<file path="config.mk">
export PLATFORM = ihp-sg13g2
export DESIGN_NAME = gcd_lcm_unit_flat
export DESIGN_NICKNAME = d
export VERILOG_FILES = /design/src/rtl/gcd_lcm_if.sv /design/src/rtl/gcd_lcm_unit.sv /design/src/flat_wrapper.sv
export SDC_FILE = /design/constraint.sdc
export NUM_CORES = 1
export LEC_CHECK = 0
export BUFFER_PORTS_ARGS = -buffer_cell sg13g2_buf_4
export CAP_MARGIN = 15
export CORE_MARGIN = 35
export CORE_UTILIZATION = 30
export CTS_BUF_LIST = sg13g2_buf_2 sg13g2_buf_4 sg13g2_buf_8
export CTS_CLUSTER_DIAMETER = 100
export CTS_CLUSTER_SIZE = 4
export DETAILED_ROUTE_END_ITERATION = 16
export PLACE_DENSITY_LB_ADDON = 0.2
export SLEW_MARGIN = 20
export SYNTH_ARGS = -nofsm -noshare
export SYNTH_HDL_FRONTEND = slang
export SYNTH_SLANG_ARGS = --single-unit
</file>
<file path="constraint.sdc">
create_clock -name clk -period 4.64 [get_ports clk]
set_input_delay 0 -clock clk [delete_from_list [all_inputs] [get_ports clk]]
set_output_delay 0 -clock clk [all_outputs]
set_load 0.03 [all_outputs]
</file>
<file path="src/rtl/gcd_lcm_if.sv">
// Request/result handshake bundle for the GCD/LCM coprocessor.
// The master issues requests and consumes results; the slave is the engine.
interface gcd_lcm_if #(
   parameter int W = 16
);
   logic           start;
   logic           mode;
   logic [W-1:0]   A_in;
   logic [W-1:0]   B_in;
   logic           busy;
   logic [2*W-1:0] result;
   logic           result_valid;
   logic           result_ready;

   modport master (
      output start, mode, A_in, B_in, result_ready,
      input  busy, result, result_valid
   );

   modport slave (
      input  start, mode, A_in, B_in, result_ready,
      output busy, result, result_valid
   );
endinterface

</file>
<file path="src/rtl/gcd_lcm_unit.sv">
// Binary (Stein) GCD engine with an LCM mode: lcm = (a/gcd)*b computed
// with a serial restoring divide followed by a serial shift-add multiply.
module gcd_lcm_unit #(
   parameter int W = 16
) (
   input  logic      clk,
   input  logic      rst,
   gcd_lcm_if.slave  io
);
   localparam int DW = $clog2(W) + 1;

   typedef enum logic [2:0] {
      IDLE, REDUCE, SHIFT, DIV, MUL, DONE
   } state_t;

   state_t         state_q, state_d;
   logic [W-1:0]   a_q, a_d;
   logic [W-1:0]   b_q, b_d;
   logic [W-1:0]   a0_q, a0_d;
   logic [W-1:0]   b0_q, b0_d;
   logic           m_q, m_d;
   logic [DW-1:0]  d_q, d_d;
   logic [DW-1:0]  cnt_q, cnt_d;
   logic [W-1:0]   g_q, g_d;
   logic [W-1:0]   q_q, q_d;
   logic [W-1:0]   rem_q, rem_d;
   logic [2*W-1:0] acc_q, acc_d;
   logic [2*W-1:0] result_q, result_d;
   logic           busy_q, busy_d;
   logic           valid_q, valid_d;

   logic [W:0]     rem_t;
   logic [W-1:0]   g_t;
   logic           ev_a, ev_b;

   always_comb begin
      state_d  = state_q;
      a_d      = a_q;
      b_d      = b_q;
      a0_d     = a0_q;
      b0_d     = b0_q;
      m_d      = m_q;
      d_d      = d_q;
      cnt_d    = cnt_q;
      g_d      = g_q;
      q_d      = q_q;
      rem_d    = rem_q;
      acc_d    = acc_q;
      result_d = result_q;
      busy_d   = busy_q;
      valid_d  = valid_q;
      rem_t    = {rem_q, q_q[W-1]};
      g_t      = a_q << d_q;
      ev_a     = ~a_q[0];
      ev_b     = ~b_q[0];

      unique case (state_q)
         IDLE: begin
            if (io.start && !valid_q) begin
               a0_d   = io.A_in;
               b0_d   = io.B_in;
               m_d    = io.mode;
               a_d    = io.A_in;
               b_d    = io.B_in;
               d_d    = '0;
               cnt_d  = '0;
               busy_d = 1'b1;
               if (io.A_in == '0 || io.B_in == '0) begin
                  // gcd(0,x)=x, and any LCM with a zero operand is zero
                  acc_d   = io.mode ? '0 : {{W{1'b0}}, io.A_in | io.B_in};
                  state_d = DONE;
               end else begin
                  state_d = REDUCE;
               end
            end
         end
         REDUCE: begin
            unique case (1'b1)
               (ev_a && ev_b): begin
                  a_d = a_q >> 1;
                  b_d = b_q >> 1;
                  d_d = d_q + DW'(1);
               end
               (ev_a && !ev_b): a_d = a_q >> 1;
               (!ev_a && ev_b): b_d = b_q >> 1;
               (!ev_a && !ev_b && a_q > b_q): a_d = a_q - b_q;
               (!ev_a && !ev_b && a_q < b_q): b_d = b_q - a_q;
               (!ev_a && !ev_b && a_q == b_q): state_d = SHIFT;
            endcase
         end
         SHIFT: begin
            if (m_q) begin
               g_d     = g_t;
               q_d     = a0_q;
               rem_d   = '0;
               cnt_d   = '0;
               state_d = DIV;
            end else begin
               acc_d   = {{W{1'b0}}, g_t};
               state_d = DONE;
            end
         end
         DIV: begin
            // q_q shifts the dividend out and the quotient in
            if (rem_t >= {1'b0, g_q}) begin
               rem_d = W'(rem_t - {1'b0, g_q});
               q_d   = {q_q[W-2:0], 1'b1};
            end else begin
               rem_d = rem_t[W-1:0];
               q_d   = {q_q[W-2:0], 1'b0};
            end
            cnt_d = cnt_q + DW'(1);
            if (cnt_q == DW'(W - 1)) begin
               cnt_d   = '0;
               acc_d   = '0;
               state_d = MUL;
            end
         end
         MUL: begin
            acc_d = {acc_q[2*W-2:0], 1'b0}
                  + (q_q[W-1] ? {{W{1'b0}}, b0_q} : '0);
            q_d   = q_q << 1;
            cnt_d = cnt_q + DW'(1);
            if (cnt_q == DW'(W - 1)) begin
               state_d = DONE;
            end
         end
         DONE: begin
            if (!valid_q) begin
               result_d = acc_q;
               valid_d  = 1'b1;
               busy_d   = 1'b0;
            end else if (io.result_ready) begin
               valid_d = 1'b0;
               state_d = IDLE;
            end
         end
         default: state_d = IDLE;
      endcase
   end

   always_ff @(posedge clk or posedge rst) begin
      if (rst) begin
         state_q  <= IDLE;
         a_q      <= '0;
         b_q      <= '0;
         a0_q     <= '0;
         b0_q     <= '0;
         m_q      <= 1'b0;
         d_q      <= '0;
         cnt_q    <= '0;
         g_q      <= '0;
         q_q      <= '0;
         rem_q    <= '0;
         acc_q    <= '0;
         result_q <= '0;
         busy_q   <= 1'b0;
         valid_q  <= 1'b0;
      end else begin
         state_q  <= state_d;
         a_q      <= a_d;
         b_q      <= b_d;
         a0_q     <= a0_d;
         b0_q     <= b0_d;
         m_q      <= m_d;
         d_q      <= d_d;
         cnt_q    <= cnt_d;
         g_q      <= g_d;
         q_q      <= q_d;
         rem_q    <= rem_d;
         acc_q    <= acc_d;
         result_q <= result_d;
         busy_q   <= busy_d;
         valid_q  <= valid_d;
      end
   end

   assign io.busy         = busy_q;
   assign io.result       = result_q;
   assign io.result_valid = valid_q;
endmodule

</file>
<file path="src/flat_wrapper.sv">
// flat-port wrapper written by rule: the top's interface ports become plain ports
module gcd_lcm_unit_flat 
#(
   parameter int W = 16
)
  (clk, rst, io_start, io_mode, io_A_in, io_B_in, io_result_ready, io_busy, io_result, io_result_valid);
  gcd_lcm_if #(.W(W)) io_i ();
  input  logic clk;
  input  logic rst;
  input wire logic [$bits(io_i.start)-1:0] io_start;
  input wire logic [$bits(io_i.mode)-1:0] io_mode;
  input wire logic [$bits(io_i.A_in)-1:0] io_A_in;
  input wire logic [$bits(io_i.B_in)-1:0] io_B_in;
  input wire logic [$bits(io_i.result_ready)-1:0] io_result_ready;
  output wire logic [$bits(io_i.busy)-1:0] io_busy;
  output wire logic [$bits(io_i.result)-1:0] io_result;
  output wire logic [$bits(io_i.result_valid)-1:0] io_result_valid;
  assign io_i.start = io_start;
  assign io_i.mode = io_mode;
  assign io_i.A_in = io_A_in;
  assign io_i.B_in = io_B_in;
  assign io_i.result_ready = io_result_ready;
  assign io_busy = io_i.busy;
  assign io_result = io_i.result;
  assign io_result_valid = io_i.result_valid;
  gcd_lcm_unit #(.W(W)) u_core (.clk(clk), .rst(rst), .io(io_i));
endmodule
</file>
Yosys cells after proc, flatten, opt, wreduce, memory -nomap -nowiden --
Cells that the tools add are included.
Operators by class: muxes and demuxes 39, equal/unequal tests 20, shift-type cells 1, reduce and logical (&&, ||, !) cells 32, bitwise operators 4, $add $sub $neg 6, $lt $le $gt $ge 3
Operators with widths (count):
- 16-bit one-hot mux with 2 select lines | 5
- 32-bit two-way mux | 4
- 32-bit one-hot mux with 4 select lines | 1
- 16-bit two-way mux | 7
- 16-bit one-hot mux with 3 select lines | 1
- 16-bit subtractor | 3
- 32-bit adder | 1
- 16-bit logical NOT | 2
- 3-bit two-way mux | 8
- 5-bit two-way mux | 4
- 5-bit one-hot mux with 4 select lines | 1
- 3-bit one-hot mux with 6 select lines | 1
- 17-bit by 16-bit greater-or-equal comparator with 1-bit output | 1
- 16-bit == test | 1
- 16-bit greater-than comparator | 1
- 16-bit less-than comparator | 1
- 2-bit by 1-bit inequality test with 1-bit output (second input constant) | 8
- 16-bit bitwise OR | 1
- 16-bit by 5-bit << shifter with 16-bit output | 1
- 3-bit AND reduction | 5
- 5-bit by 1-bit adder with 5-bit output (second input constant) | 2
- 5-bit one-hot mux with 2 select lines | 1
- 2-bit AND reduction | 5
- 1-bit logical AND | 8
- other kinds (18) | 32
Storage, ports and cells: logic and storage cells 120, output and inout bits 34, bits in registers 192, input bits 37

Depth between registers and ports, before layout --
Gate-level depths: netlist of run 1.
depth after elaboration 5, depth in mapped cells 17, depth with buffers taken out 10

Worst setup path after synthesis of run 1 --
No wires, ideal clock.
path kind register to register, from register u_core.q_q[15], to register u_core.acc_q[22], setup slack 2.733 ns, stages on the path, launching flop included 17, clock period less this slack 1.907 ns, arrival 1.785 ns, path buffers 6, cell sequence dfrbpq_1 -> buf_8 -> inv_1 -> nor4_1 -> nand3_1 -> buf_2 -> a221oi_1 -> buf_2 -> o21ai_1 -> a21o_1 -> buf_4 -> o21ai_1 -> buf_2 -> nand4_1 -> buf_4 -> or4_1 -> nand4_1
On the way: cells in the longest elaborated chain, start to end 3
RTL lines:
- start, declared | line gcd_lcm_unit.sv:25 | logic [W-1:0] q_q, q_d;
- start signal, assigned | line gcd_lcm_unit.sv:169 | q_q <= q_d;
- 16-bit two-way mux | line gcd_lcm_unit.sv:121 | + (q_q[W-1] ? {{W{1'b0}}, b0_q} : '0);
- 32-bit adder | line gcd_lcm_unit.sv:121
- 32-bit one-hot mux with 4 select lines | line gcd_lcm_unit.sv:57 | unique case (state_q)
- end signal, assigned | line gcd_lcm_unit.sv:155 | acc_q <= '0;
- end signal, assigned | line gcd_lcm_unit.sv:171 | acc_q <= acc_d;
- end, declared | line gcd_lcm_unit.sv:27 | logic [2*W-1:0] acc_q, acc_d;
No other way between the ends. A chain may end at the register's enable or synchronous reset.

Final worst setup path of run 1 --
from register u_core.a_q[1], to register u_core.b_q[5]
On the way: cells in the longest elaborated chain, start to end 4, elaborated cells between the ends (all ways) 7, those cells by class add/sub (1); order compare (1); eq/ne (1); mux (2); reduce/logical (2)
RTL lines:
- start, declared | line gcd_lcm_unit.sv:17 | logic [W-1:0] a_q, a_d;
- start signal, assigned | line gcd_lcm_unit.sv:145 | a_q <= '0;
- start signal, assigned | line gcd_lcm_unit.sv:161 | a_q <= a_d;
- 16-bit less-than comparator | line gcd_lcm_unit.sv:87 | (!ev_a && !ev_b && a_q < b_q): b_d = b_q - a_q;
- 1-bit logical AND | line gcd_lcm_unit.sv:87
- 16-bit one-hot mux with 2 select lines / 3-bit by 2-bit inequality test with 1-bit output (equally long branches)
- 16-bit one-hot mux with 2 select lines / 3-bit AND reduction (equally long branches)
- end signal, assigned | line gcd_lcm_unit.sv:146 | b_q <= '0;
- end signal, assigned | line gcd_lcm_unit.sv:162 | b_q <= b_d;
- end, declared | line gcd_lcm_unit.sv:18 | logic [W-1:0] b_q, b_d;
Parallel ways exist; a longest one is shown, timed or not.

==> metrics.md, run 1 <==
| Metric | Value |
|---|---|
| Status | `finished, violations left` |
| Failing checks | `fanout limit` |
| Pre-Repair DR Iteration Count | `5` |
| PnR worst setup slack | `1.89 ns` |
| Synth cell count leaders | `o21ai_1 (193), dfrbpq_1 (192), buf_1 (153)` |
| Critical path's top delay family | `compound AO/OA/AOI/OAI gates` |
| Hpwl dp | `48400 um` |
| Max-slew headroom | `73.7%` |
| Primary FF master, synth | `dfrbpq_1` |
| Crit path required time | `4.84 ns` |
| Setup CP Type | `flop to flop` |
| Final period util | `59.2%` |
| Post-synth top area share | `37.5%` |
| Routed via count | `12200` |
| Rows | `75` |
| Crit path max fanout | `8` |
| Total Power | `3.66 mW` |
| Buffer depth of the longest clock path | `3` |
| Layout cell share with drive strength beyond 1 | `7.18%` |
| Initial Util | `30.6%` |
| Synth area leader | `dfrbpq_1` |
| Max Slew Vio Count | `0` |
| VDD IR-drop max | `0.00299 V` |
| Count leader, synth | `o21ai_1` |
| Iteration-0 DRC Markers | `625` |
| Core ar. | `81800 sq um` |
| Metal3 routed WL | `31300 um` |
| Ant diodes | `0` |
| #FFs+latches synth | `192` |
| Post-synthesis sequential area ratio | `37.5%` |
| Mapped Area | `25100 sq um` |
| WL final | `60900 um` |
| Remaining Overflow, GRT | `0` |
| Clk sinks | `192` |
| Beginning of the critical path | `u_core.a_q[1]` |
| Unrepaired setup endpoints after global routing | `no` |
| Vias in the first global route | `12700` |
| Max-fanout violation count | `1` |
| Most frequent cell on the critical path | `o21ai_1` |
| Post-route ant nets | `0` |
| Tapcell Cnt | `0` |
| CTS tree | `done` |
| Number of CTS-inserted buffers | `49` |
| Critical Path, Cell by Cell | `nor2b_1 -> o21ai_1 -> a21o_1 -> a21oi_1 -> a221oi_1 -> o21ai_1 -> o21ai_1 -> and3_1 -> buf_1 -> buf_1 -> mux2_1` |
| IO Pins | `71` |
| Layout area overhead | `6.58%` |
| Synth top area cells | `dfrbpq_1 (38%), mux2_1 (8.1%), o21ai_1 (7.0%), a21oi_1 (4.5%), buf_1 (4.4%)` |
| Initial antenna violation count | `0` |
| Crit path DAT | `2.95 ns` |
| Metal4 WL | `1740 um` |
| Slowest cell on crit path | `o21ai_1` |
| Syn Nets | `1788` |
| Largest stage delay, worst path | `0.36 ns` |
| Syn. warnings | `1` |
| Clock skew | `0.0123 ns` |
| HP Class | `input port to async pin` |
| Max-capacitance violation count | `0` |
| Final setup viols | `0` |
| Final Hold Viols | `0` |
| Largest net degree at the start of global routing | `17` |
| Mean post-synth cell area | `14.3 sq um` |
| Wl on Metal2 | `27800 um` |
| Die Y-Extent | `359 um` |
| Routed length per placed instance | `33.4 um` |
| First-pass GRT wire length | `91000 um` |
| Clock Latency Late Sink | `0.32 ns` |
| Number of remaining DRC errors | `0` |
| Leakage | `3560 nW` |
| Die width | `359 um` |
| Type of destination of the critical path | `flop` |
| Library cells used by synthesis | `37` |
| CTS Root Cell | `buf_8` |
| Post-Syn Instances | `1751` |
| H-tree depth | `5` |
| GPL Wtd Cong | `0.511` |
| Worst-Margin Slew | `0.659 ns` |
| Gr usage total | `6.11%` |
| # resized after CTS | `0` |
| Reg-to-reg startpoint | `u_core.a_q[1]` |
| CP bufs+invs | `2` |
| Pre-CTS setup slack | `1.92 ns` |
| Tmin final | `2.75 ns` |
| Nets@finish | `1863` |
| Die Area | `129000 sq um` |
| Setup tns final | `0 ns` |
| Clock transition at path regs | `0.04 ns` |
| Port Buffers | `70` |
| DR vias/cell | `6.69` |
| Max frequency | `364 MHz` |
| Worst setup SP type | `flop` |
| Cell Pwr Density | `137 nW/um^2` |
[routing by layer]
metal	GRT usage, %	part of all wire, %
Metal2	13.0	46
Metal3	11.5	51
Metal4	0.00654	2.9
Metal5	0	0.077
[path summary, 6_finish.rpt]
kind                              endpoint  slack (ns)  cells past startpoint
max in group asynchronous    u_core.g_q[7]        3.33                      7
min                         u_core.a0_q[8]        0.14                      3
min in group clk           u_core.b0_q[15]        0.21                      4
min reg2reg                u_core.a0_q[11]        0.29                      2
max reg2reg                  u_core.b_q[5]        1.89                     11
max                          u_core.b_q[5]        1.89                     11
[state kept, by name, indices dropped and copies added (netlist names)]
register / flops
u_core.state_q: 3
u_core.a0_q: 16
u_core.m_q: 1
u_core.io.busy: 1
u_core.a_q: 16
u_core.io.result_valid: 1
u_core.acc_q: 32
u_core.rem_q: 16
u_core.b_q: 16
u_core.d_q: 5
u_core.q_q: 16
u_core.g_q: 16
u_core.cnt_q: 5
u_core.io.result: 32
u_core.b0_q: 16
[tightest hold or removal path: stages]
cell and delay [ns]:
buf_4 0.06, inv_1 0.08, buf_1 0.18
[stage by stage]
step	cells	instance area, sq um	util, %	hold slack [ns]
CTS	1824	26700	32.7	0.0948
floorplan	1751	25100	-	0.0956
detailed placement	1741	25000	30.6	0.214
finish	1824	26700	32.7	0.135
global route	1824	26700	32.7	0.109
global placement	1741	25000	30.6	0.214
[cell families (layout without fill, tap and decap cells)]
kind of cell / count (synthesis) / count (layout) / synth area share, %
xor gates and xnor gates: 83 / 83 / 4.81
and+or+nand+nor: 671 / 671 / 23.7
buffers and inverters: 293 / 366 / 9.98
DFF: 192 / 192 / 37.5
AOI/OAI and AO/OA: 399 / 399 / 15.7
muxes: 113 / 113 / 8.26
[layout by cell type, fill, tap and decap left out, types with 56 or more instances in the layout]
cell | Yosys | layout
a21oi_1 | 123 | 123
buf_1 | 153 | 142
buf_4 | 19 | 70
dfrbpq_1 | 192 | 192
inv_1 | 70 | 70
mux2_1 | 112 | 112
nand2_1 | 151 | 151
nand3_1 | 83 | 83
nor2_1 | 146 | 146
o21ai_1 | 193 | 193
xnor2_1 | 56 | 56
[power breakdown]
group | internal, mW | switching [mW]
combinational | 0.0751 | 0.100
clock | 0.774 | 0.497
sequential | 2.20 | 0.0129
[what timing repair did]
item                       4_1_cts  5_1_grt
hold endpoints to repair        63        0
hold buffers                    34        0
setup buffers                    0        0
setup endpoints to repair        0        0
[area by class of cell]
class / instances / area (sq um)
flip-flops and latches: 192 / 9410
clock buffers: 49 / 1160
multi-input cells: 1266 / 13100
repair buffers: 246 / 2600
inverters: 71 / 392
fillers: 5454 / 55100
(Power assumes the default switching activity.)
==> run 2, diff against run 1 <==
ABC_AREA = 1   (was default)
clock period = 2.65 ns   (was 4.64 ns; I/O delays follow)
==> run 2 against run 1 <==
Effect of this change: the run still ends with fanout limit unresolved; cell count increased by 1.1%; cell area down 8.4%; sequential power up 70%; wire length down 12%; core utilization up 2.6 points; sequential cell count unchanged; critical endpoint is now u_core.acc_q[31].
==> metrics.md, run 2 <==
| Metric | Value |
|---|---|
| Status | `finished, violations left` |
| Failing checks | `fanout limit` |
| Tmin final | `2.31 ns` |
| Remaining Overflow, GRT | `0` |
| Die Y-Extent | `336 um` |
| Cell Pwr Density | `251 nW/um^2` |
| #FFs+latches synth | `192` |
| WL final | `53500 um` |
| Number of CTS-inserted buffers | `49` |
| VDD IR-drop max | `0.00717 V` |
| First-pass GRT wire length | `81000 um` |
| Core ar. | `69400 sq um` |
| Rows | `69` |
| Max-slew headroom | `76.9%` |
| Setup CP Type | `flop to flop` |
| Design area | `24500 sq um` |
| Max frequency | `432 MHz` |
| H-tree depth | `5` |
| Post-synthesis sequential area ratio | `44.2%` |
| Worst setup SP type | `flop` |
| DR vias/cell | `6.18` |
| Type of destination of the critical path | `flop` |
| Initial antenna violation count | `0` |
| Max-capacitance violation count | `0` |
| Wl on Metal2 | `26800 um` |
| Clock Latency Late Sink | `0.32 ns` |
| Post-synth top area share | `44.2%` |
| Pre-Repair DR Iteration Count | `4` |
| Routed length per placed instance | `29.0 um` |
| Dpl cells | `1761` |
| CTS tree | `done` |
| Crit path max fanout | `8` |
| Final setup viols | `0` |
| Buffer depth of the longest clock path | `3` |
| Synth top area cells | `dfrbpq_1 (44%), nand2_1 (11%), o21ai_1 (8.5%), a21oi_1 (6.7%), inv_1 (6.1%)` |
| Clock skew | `0.00622 ns` |
| IO Pins | `71` |
| Crit path required time | `2.85 ns` |
| Syn Nets | `1663` |
| Unrepaired setup endpoints after global routing | `no` |
| Nets@finish | `1883` |
| Clock transition at path regs | `0.03 ns` |
| Register area | `9410 sq um` |
| Library cells used by synthesis | `29` |
| Vias in the first global route | `11500` |
| Metal4 WL | `1320 um` |
| Hpwl dp | `43600 um` |
| Filler cells | `4621` |
| Final period util | `87.3%` |
| Syn. warnings | `1` |
| Metal3 routed WL | `25400 um` |
| CTS Root Cell | `buf_8` |
| Number of remaining DRC errors | `0` |
| Setup tns final | `0 ns` |
| Largest net degree at the start of global routing | `17` |
| Count leader, synth | `nand2_1` |
| Port Buffers | `70` |
| Max-fanout violation count | `1` |
| Layout area overhead | `15.0%` |
| Gr usage total | `6.17%` |
| Mapped Area | `21300 sq um` |
| Primary FF master, synth | `dfrbpq_1` |
| Initial Util | `30.7%` |
| Leakage | `2900 nW` |
| Most common cell after layout, fill and taps aside | `nand2_1` |
| Worst-Margin Slew | `0.580 ns` |
| Synth area leader | `dfrbpq_1` |
| GPL Wtd Cong | `0.510` |
| Final std cells w/o fill | `1844` |
| Die width | `336 um` |
| HP Class | `input port to async pin` |
| Routed via count | `11400` |
| Layout cell share with drive strength beyond 1 | `7.59%` |
| Commonest cells after routing, fill and taps aside | `nand2_1 (313), inv_1 (238), o21ai_1 (199)` |
| Synth cell count leaders | `nand2_1 (313), inv_1 (239), o21ai_1 (199)` |
| Post-Syn Instances | `1626` |
| Final Hold Viols | `0` |
| Max Slew Vio Count | `0` |
| Post-route ant nets | `0` |
| Iteration-0 DRC Markers | `496` |
| Tapcell Cnt | `0` |
| Die Area | `113000 sq um` |
| Crit path DAT | `2.51 ns` |
| Clk sinks | `192` |
| Util after Layout | `35.3%` |
| Area after DPL | `22700 sq um` |
| Mean post-synth cell area | `13.1 sq um` |
| Multi-input gate area | `10000 sq um` |
| Ant diodes | `0` |
-- run 2: cell types whose count changed in the layout (fill, tap and decap cells not counted), moves of 25 or more --
cell	before	now
and2_1	45	5
mux2_1	112	15
nand2_1	151	313
a21oi_1	123	157
inv_1	70	238
xnor2_1	56	31
-- run 2: final timing paths --
path | start | to | slack (ns) | depth (start not counted)
min in group clk | io_start | u_core.io.busy | 0.20 | 4
setup reg to reg | u_core.q_q[15] | u_core.acc_q[31] | 0.34 | 23
max in group asynchronous | rst | u_core.a_q[4] | 1.73 | 6
hold / removal | rst | u_core.rem_q[3] | 0.003 | 2
setup / recovery | u_core.q_q[15] | u_core.acc_q[31] | 0.34 | 23
hold reg to reg | u_core.io.result[7] | u_core.io.result[7] | 0.29 | 2
-- run 2: stage by stage --
step | power, mW | setup slack (ns) | hold WS (ns)
final | 6.14 | 0.336 | 0.00329
after global routing | 6.30 | 0.0109 | 0.00704
after CTS | 6.18 | 0.251 | 0.00727
after detailed placement | 3.93 | 0.257 | 0.223
after global placement | 3.93 | 0.308 | 0.223
after floorplan | 3.85 | 0.673 | 0.114
-- run 2: final cells by class --
class | instances | area share, %
inverters | 240 | 5.36
multi-input cells | 1124 | 40.9
repair buffers | 239 | 10.5
clock buffers | 49 | 4.73
flip-flops and latches | 192 | 38.5
-- run 2: critical path, cell delays in order (launching register included) --
cell and delay [ns]:
dfrbpq_2 0.22, buf_1 0.14, nand3_1 0.09, nor2b_1 0.15, nand2_2 0.09, nand3_1 0.06
nand3_1 0.12, nand2_2 0.06, nand2_2 0.05, nand2_1 0.06, nand2_2 0.07, nand2_2 0.05
nand2_2 0.06, nand3_1 0.06, nand3_1 0.09, nand2_2 0.07, nand2_2 0.06, nand2_2 0.06
nand3_1 0.17, nor3_2 0.20, nand2_1 0.11, nand2_1 0.05, nand3_1 0.07, nand2_1 0.04
-- run 2: cells by family (layout without fill, tap and decap cells) --
kind of cell	Yosys count	in the layout	share of synthesized area, %
flip-flops	192	192	44.2
AND/OR/NAND/NOR	638	638	23.8
multiplexers	15	15	1.28
buffers and inverters	310	528	8.73
AO/OA/AOI/OAI	434	434	19.5
XOR/XNOR	37	37	2.52
-- run 2: timing repair --
action                                 CTS  global route
endpoints found under the hold margin   52             0
setup endpoints to repair                0             8
resized for setup                        0             3
setup buffers                            0             0
hold buffers                            34             0
-- run 2: metal layers --
layer	GRT usage, %	vias up	part of all wire, %
Metal2	14.2	5238	50
Metal1	-	5944	-
Metal5	0	-	0
Metal4	0	0	2.5
Metal3	10.8	223	47
-- run 2: power by group --
| part | internal [mW] | switching [mW] |
|---|---|---|
| clock network | 1.36 | 0.848 |
| registers | 3.76 | 0 |
| logic | 0.0688 | 0.0993 |
==> run 3, diff against run 2 <==
--- a/config.mk
+++ b/config.mk
@@ -17,3 +17,3 @@
 export PLACE_DENSITY_LB_ADDON = 0.2
-export SLEW_MARGIN = 20
+export SLEW_MARGIN = 0
 export SYNTH_ARGS = -nofsm -noshare
==> constraint.sdc (replaced) <==
create_clock -name clk -period 2.65 [get_ports clk]
set_input_delay 0.6625 -clock clk [delete_from_list [all_inputs] [get_ports clk]]
set_output_delay 0.6625 -clock clk [all_outputs]
set_load 0.03 [all_outputs]
==> run 3 against run 2 <==
Effect of this change: the run still ends with fanout limit unresolved; hold slack better by 0.28 ns; clock skew up 0.0029 ns; first-iteration DRC count up 1.0%; die area unchanged; global-route usage about the same; critical path type unchanged.
==> metrics.md, run 3 (synthesis gave the netlist of run 2 again) <==
| Metric | Value |
|---|---|
| Status | `finished, violations left` |
| Failing checks | `fanout limit` |
| Clk sinks | `192` |
| Clock skew | `0.00915 ns` |
| Nets@finish | `1852` |
| H-tree depth | `5` |
| First-pass GRT wire length | `81100 um` |
| Routed via count | `11300` |
| Tmin final | `2.40 ns` |
| Core ar. | `69400 sq um` |
| Ant diodes | `0` |
| Crit path required time | `2.85 ns` |
| Initial Util | `30.7%` |
| Port Buffers | `70` |
| Clock Latency Late Sink | `0.31 ns` |
| Layout area overhead | `12.5%` |
| Vias in the first global route | `11500` |
| Most frequent cell on the critical path | `nand2_2` |
| CTS tree | `done` |
| Wl on Metal2 | `26300 um` |
| Area after DPL | `22800 sq um` |
| Hpwl dp | `43800 um` |
| CP bufs+invs | `2` |
| Largest stage delay, worst path | `0.19 ns` |
| Number of CTS-inserted buffers | `49` |
| VDD IR-drop max | `0.00967 V` |
| Crit path max fanout | `8` |
| Max-slew headroom | `76.2%` |
| Critical Path, Cell by Cell | `buf_1 -> nand3_1 -> o21ai_1 -> nand2_2 -> nand3_1 -> nand3_1 -> nand2_2 -> nand2_2 -> nand2_1 -> nand2_2 -> nand2_2 -> nand2_2 -> nand3_1 -> nand3_1 -> nand2_2 -> nand2_2 -> nand2_2 -> nand3_1 -> buf_2 -> nor2_1 -> nand3_1 -> nand2_1 -> nand3_1 -> nand2_1` |
| Largest net degree at the start of global routing | `17` |
| Hold Startpoint | `u_core.io.result[14]` |
| Die Area | `113000 sq um` |
| Post-route ant nets | `0` |
| Design area | `23900 sq um` |
| Filler cells | `4640` |
| Unrepaired setup endpoints after global routing | `no` |
| Cell Pwr Density | `255 nW/um^2` |
| HP Class | `flop to flop` |
| Setup CP Type | `flop to flop` |
| WL final | `53400 um` |
| Max Slew Vio Count | `0` |
| CTS Root Cell | `buf_8` |
| Iteration-0 DRC Markers | `501` |
| Reg-to-reg startpoint | `u_core.q_q[15]` |
| Worst R2R Path Depth | `24` |
| Rows | `69` |
| Metal3 routed WL | `25800 um` |
| Initial antenna violation count | `0` |
| Die width | `336 um` |
| Pre-Repair DR Iteration Count | `5` |
| GPL Wtd Cong | `0.506` |
| Most common cell after layout, fill and taps aside | `nand2_1` |
| Min-Delay Endpoint | `u_core.io.result[14]` |
| Critical path's top delay family | `simple AND/OR/NAND/NOR gates` |
| Max-capacitance violation count | `0` |
| Hold-critical path depth | `2` |
| Routed length per placed instance | `29.4 um` |
| Die Y-Extent | `336 um` |
| Beginning of the critical path | `u_core.q_q[15]` |
| DR vias/cell | `6.21` |
| Worst R2R End | `u_core.acc_q[24]` |
| Final period util | `90.4%` |
| Number of remaining DRC errors | `0` |
| Commonest cells after routing, fill and taps aside | `nand2_1 (312), inv_1 (238), o21ai_1 (199)` |
| Slowest cell on crit path | `dfrbpq_1` |
| Gr usage total | `6.17%` |
| Buffer depth of the longest clock path | `3` |
| Setup tns final | `0 ns` |
| Util after Layout | `34.5%` |
| Final setup viols | `0` |
| Worst setup SP type | `flop` |
| Worst R2R Setup Slack | `0.25 ns` |
| Tapcell Cnt | `0` |
| Max-fanout violation count | `1` |
| IO Pins | `71` |
| Worst-Margin Slew | `0.596 ns` |
| Max frequency | `418 MHz` |
| Leakage | `2930 nW` |
| Type of destination of the critical path | `flop` |
| Layout cell share with drive strength beyond 1 | `7.94%` |
| Crit path DAT | `2.59 ns` |
| Remaining Overflow, GRT | `0` |
| Clock transition at path regs | `0.03 ns` |
| Cts hold-fix bufs | `0` |
| Final Hold Viols | `0` |
| Metal4 WL | `1350 um` |
-- run 3: metrics by stage --
step	power, mW	hold WS, ns	setup slack (ns)	cells
global route	6.26	0.309	0.0168	1813
finish	6.10	0.288	0.255	1813
CTS	6.14	0.295	0.243	1810
floorplan	3.85	0.267	0.125	1626
detailed placement	3.93	0.285	0.247	1761
global placement	3.93	0.282	0.213	1761
-- run 3: worst max-delay path by stage --
stage                        to  slack (ns)  depth (start not counted)
4_1_cts        u_core.acc_q[28]        0.24                         23
5_1_grt        u_core.rem_q[10]        0.02                         23
3_3_place_gp   u_core.acc_q[11]        0.21                          9
2_1_floorplan    u_core.a0_q[0]        0.12                          1
3_5_place_dp   u_core.acc_q[28]        0.25                         23
6_report       u_core.acc_q[24]        0.25                         24
-- run 3: timing repair --
action | in CTS | in global routing
setup buffers | 0 | 3
setup endpoints to repair | 0 | 8
endpoints found under the hold margin | 0 | 0
gates resized for setup | 0 | 2
-- run 3: cell type report --
type / instances / area [sq um] / area share, %
multi-input cells: 1124 / 10000 / 41.8
inverters: 240 / 1310 / 5.47
clock buffers: 49 / 1160 / 4.83
repair buffers: 208 / 2050 / 8.58
flip-flops and latches: 192 / 9410 / 39.3
-- run 3: routing by layer --
metal	up-vias	share of wire [%]	GRT usage (%)
Metal2	5191	49	14.0
Metal4	2	2.5	0.0558
Metal5	-	0.036	0
Metal1	5874	-	-
Metal3	194	48	10.9
-- run 3: report_power, final --
part | switching (mW) | internal (mW)
Combinational | 0.0928 | 0.0440
Sequential | 0 | 3.76
Clock | 0.849 | 1.36
Total | 0.942 | 5.16
-- run 3: tightest hold or removal path: stages, from the launching register on --
cell	delay [ns]
dfrbpq_1	0.18
nand2_1	0.04
o21ai_1	0.04
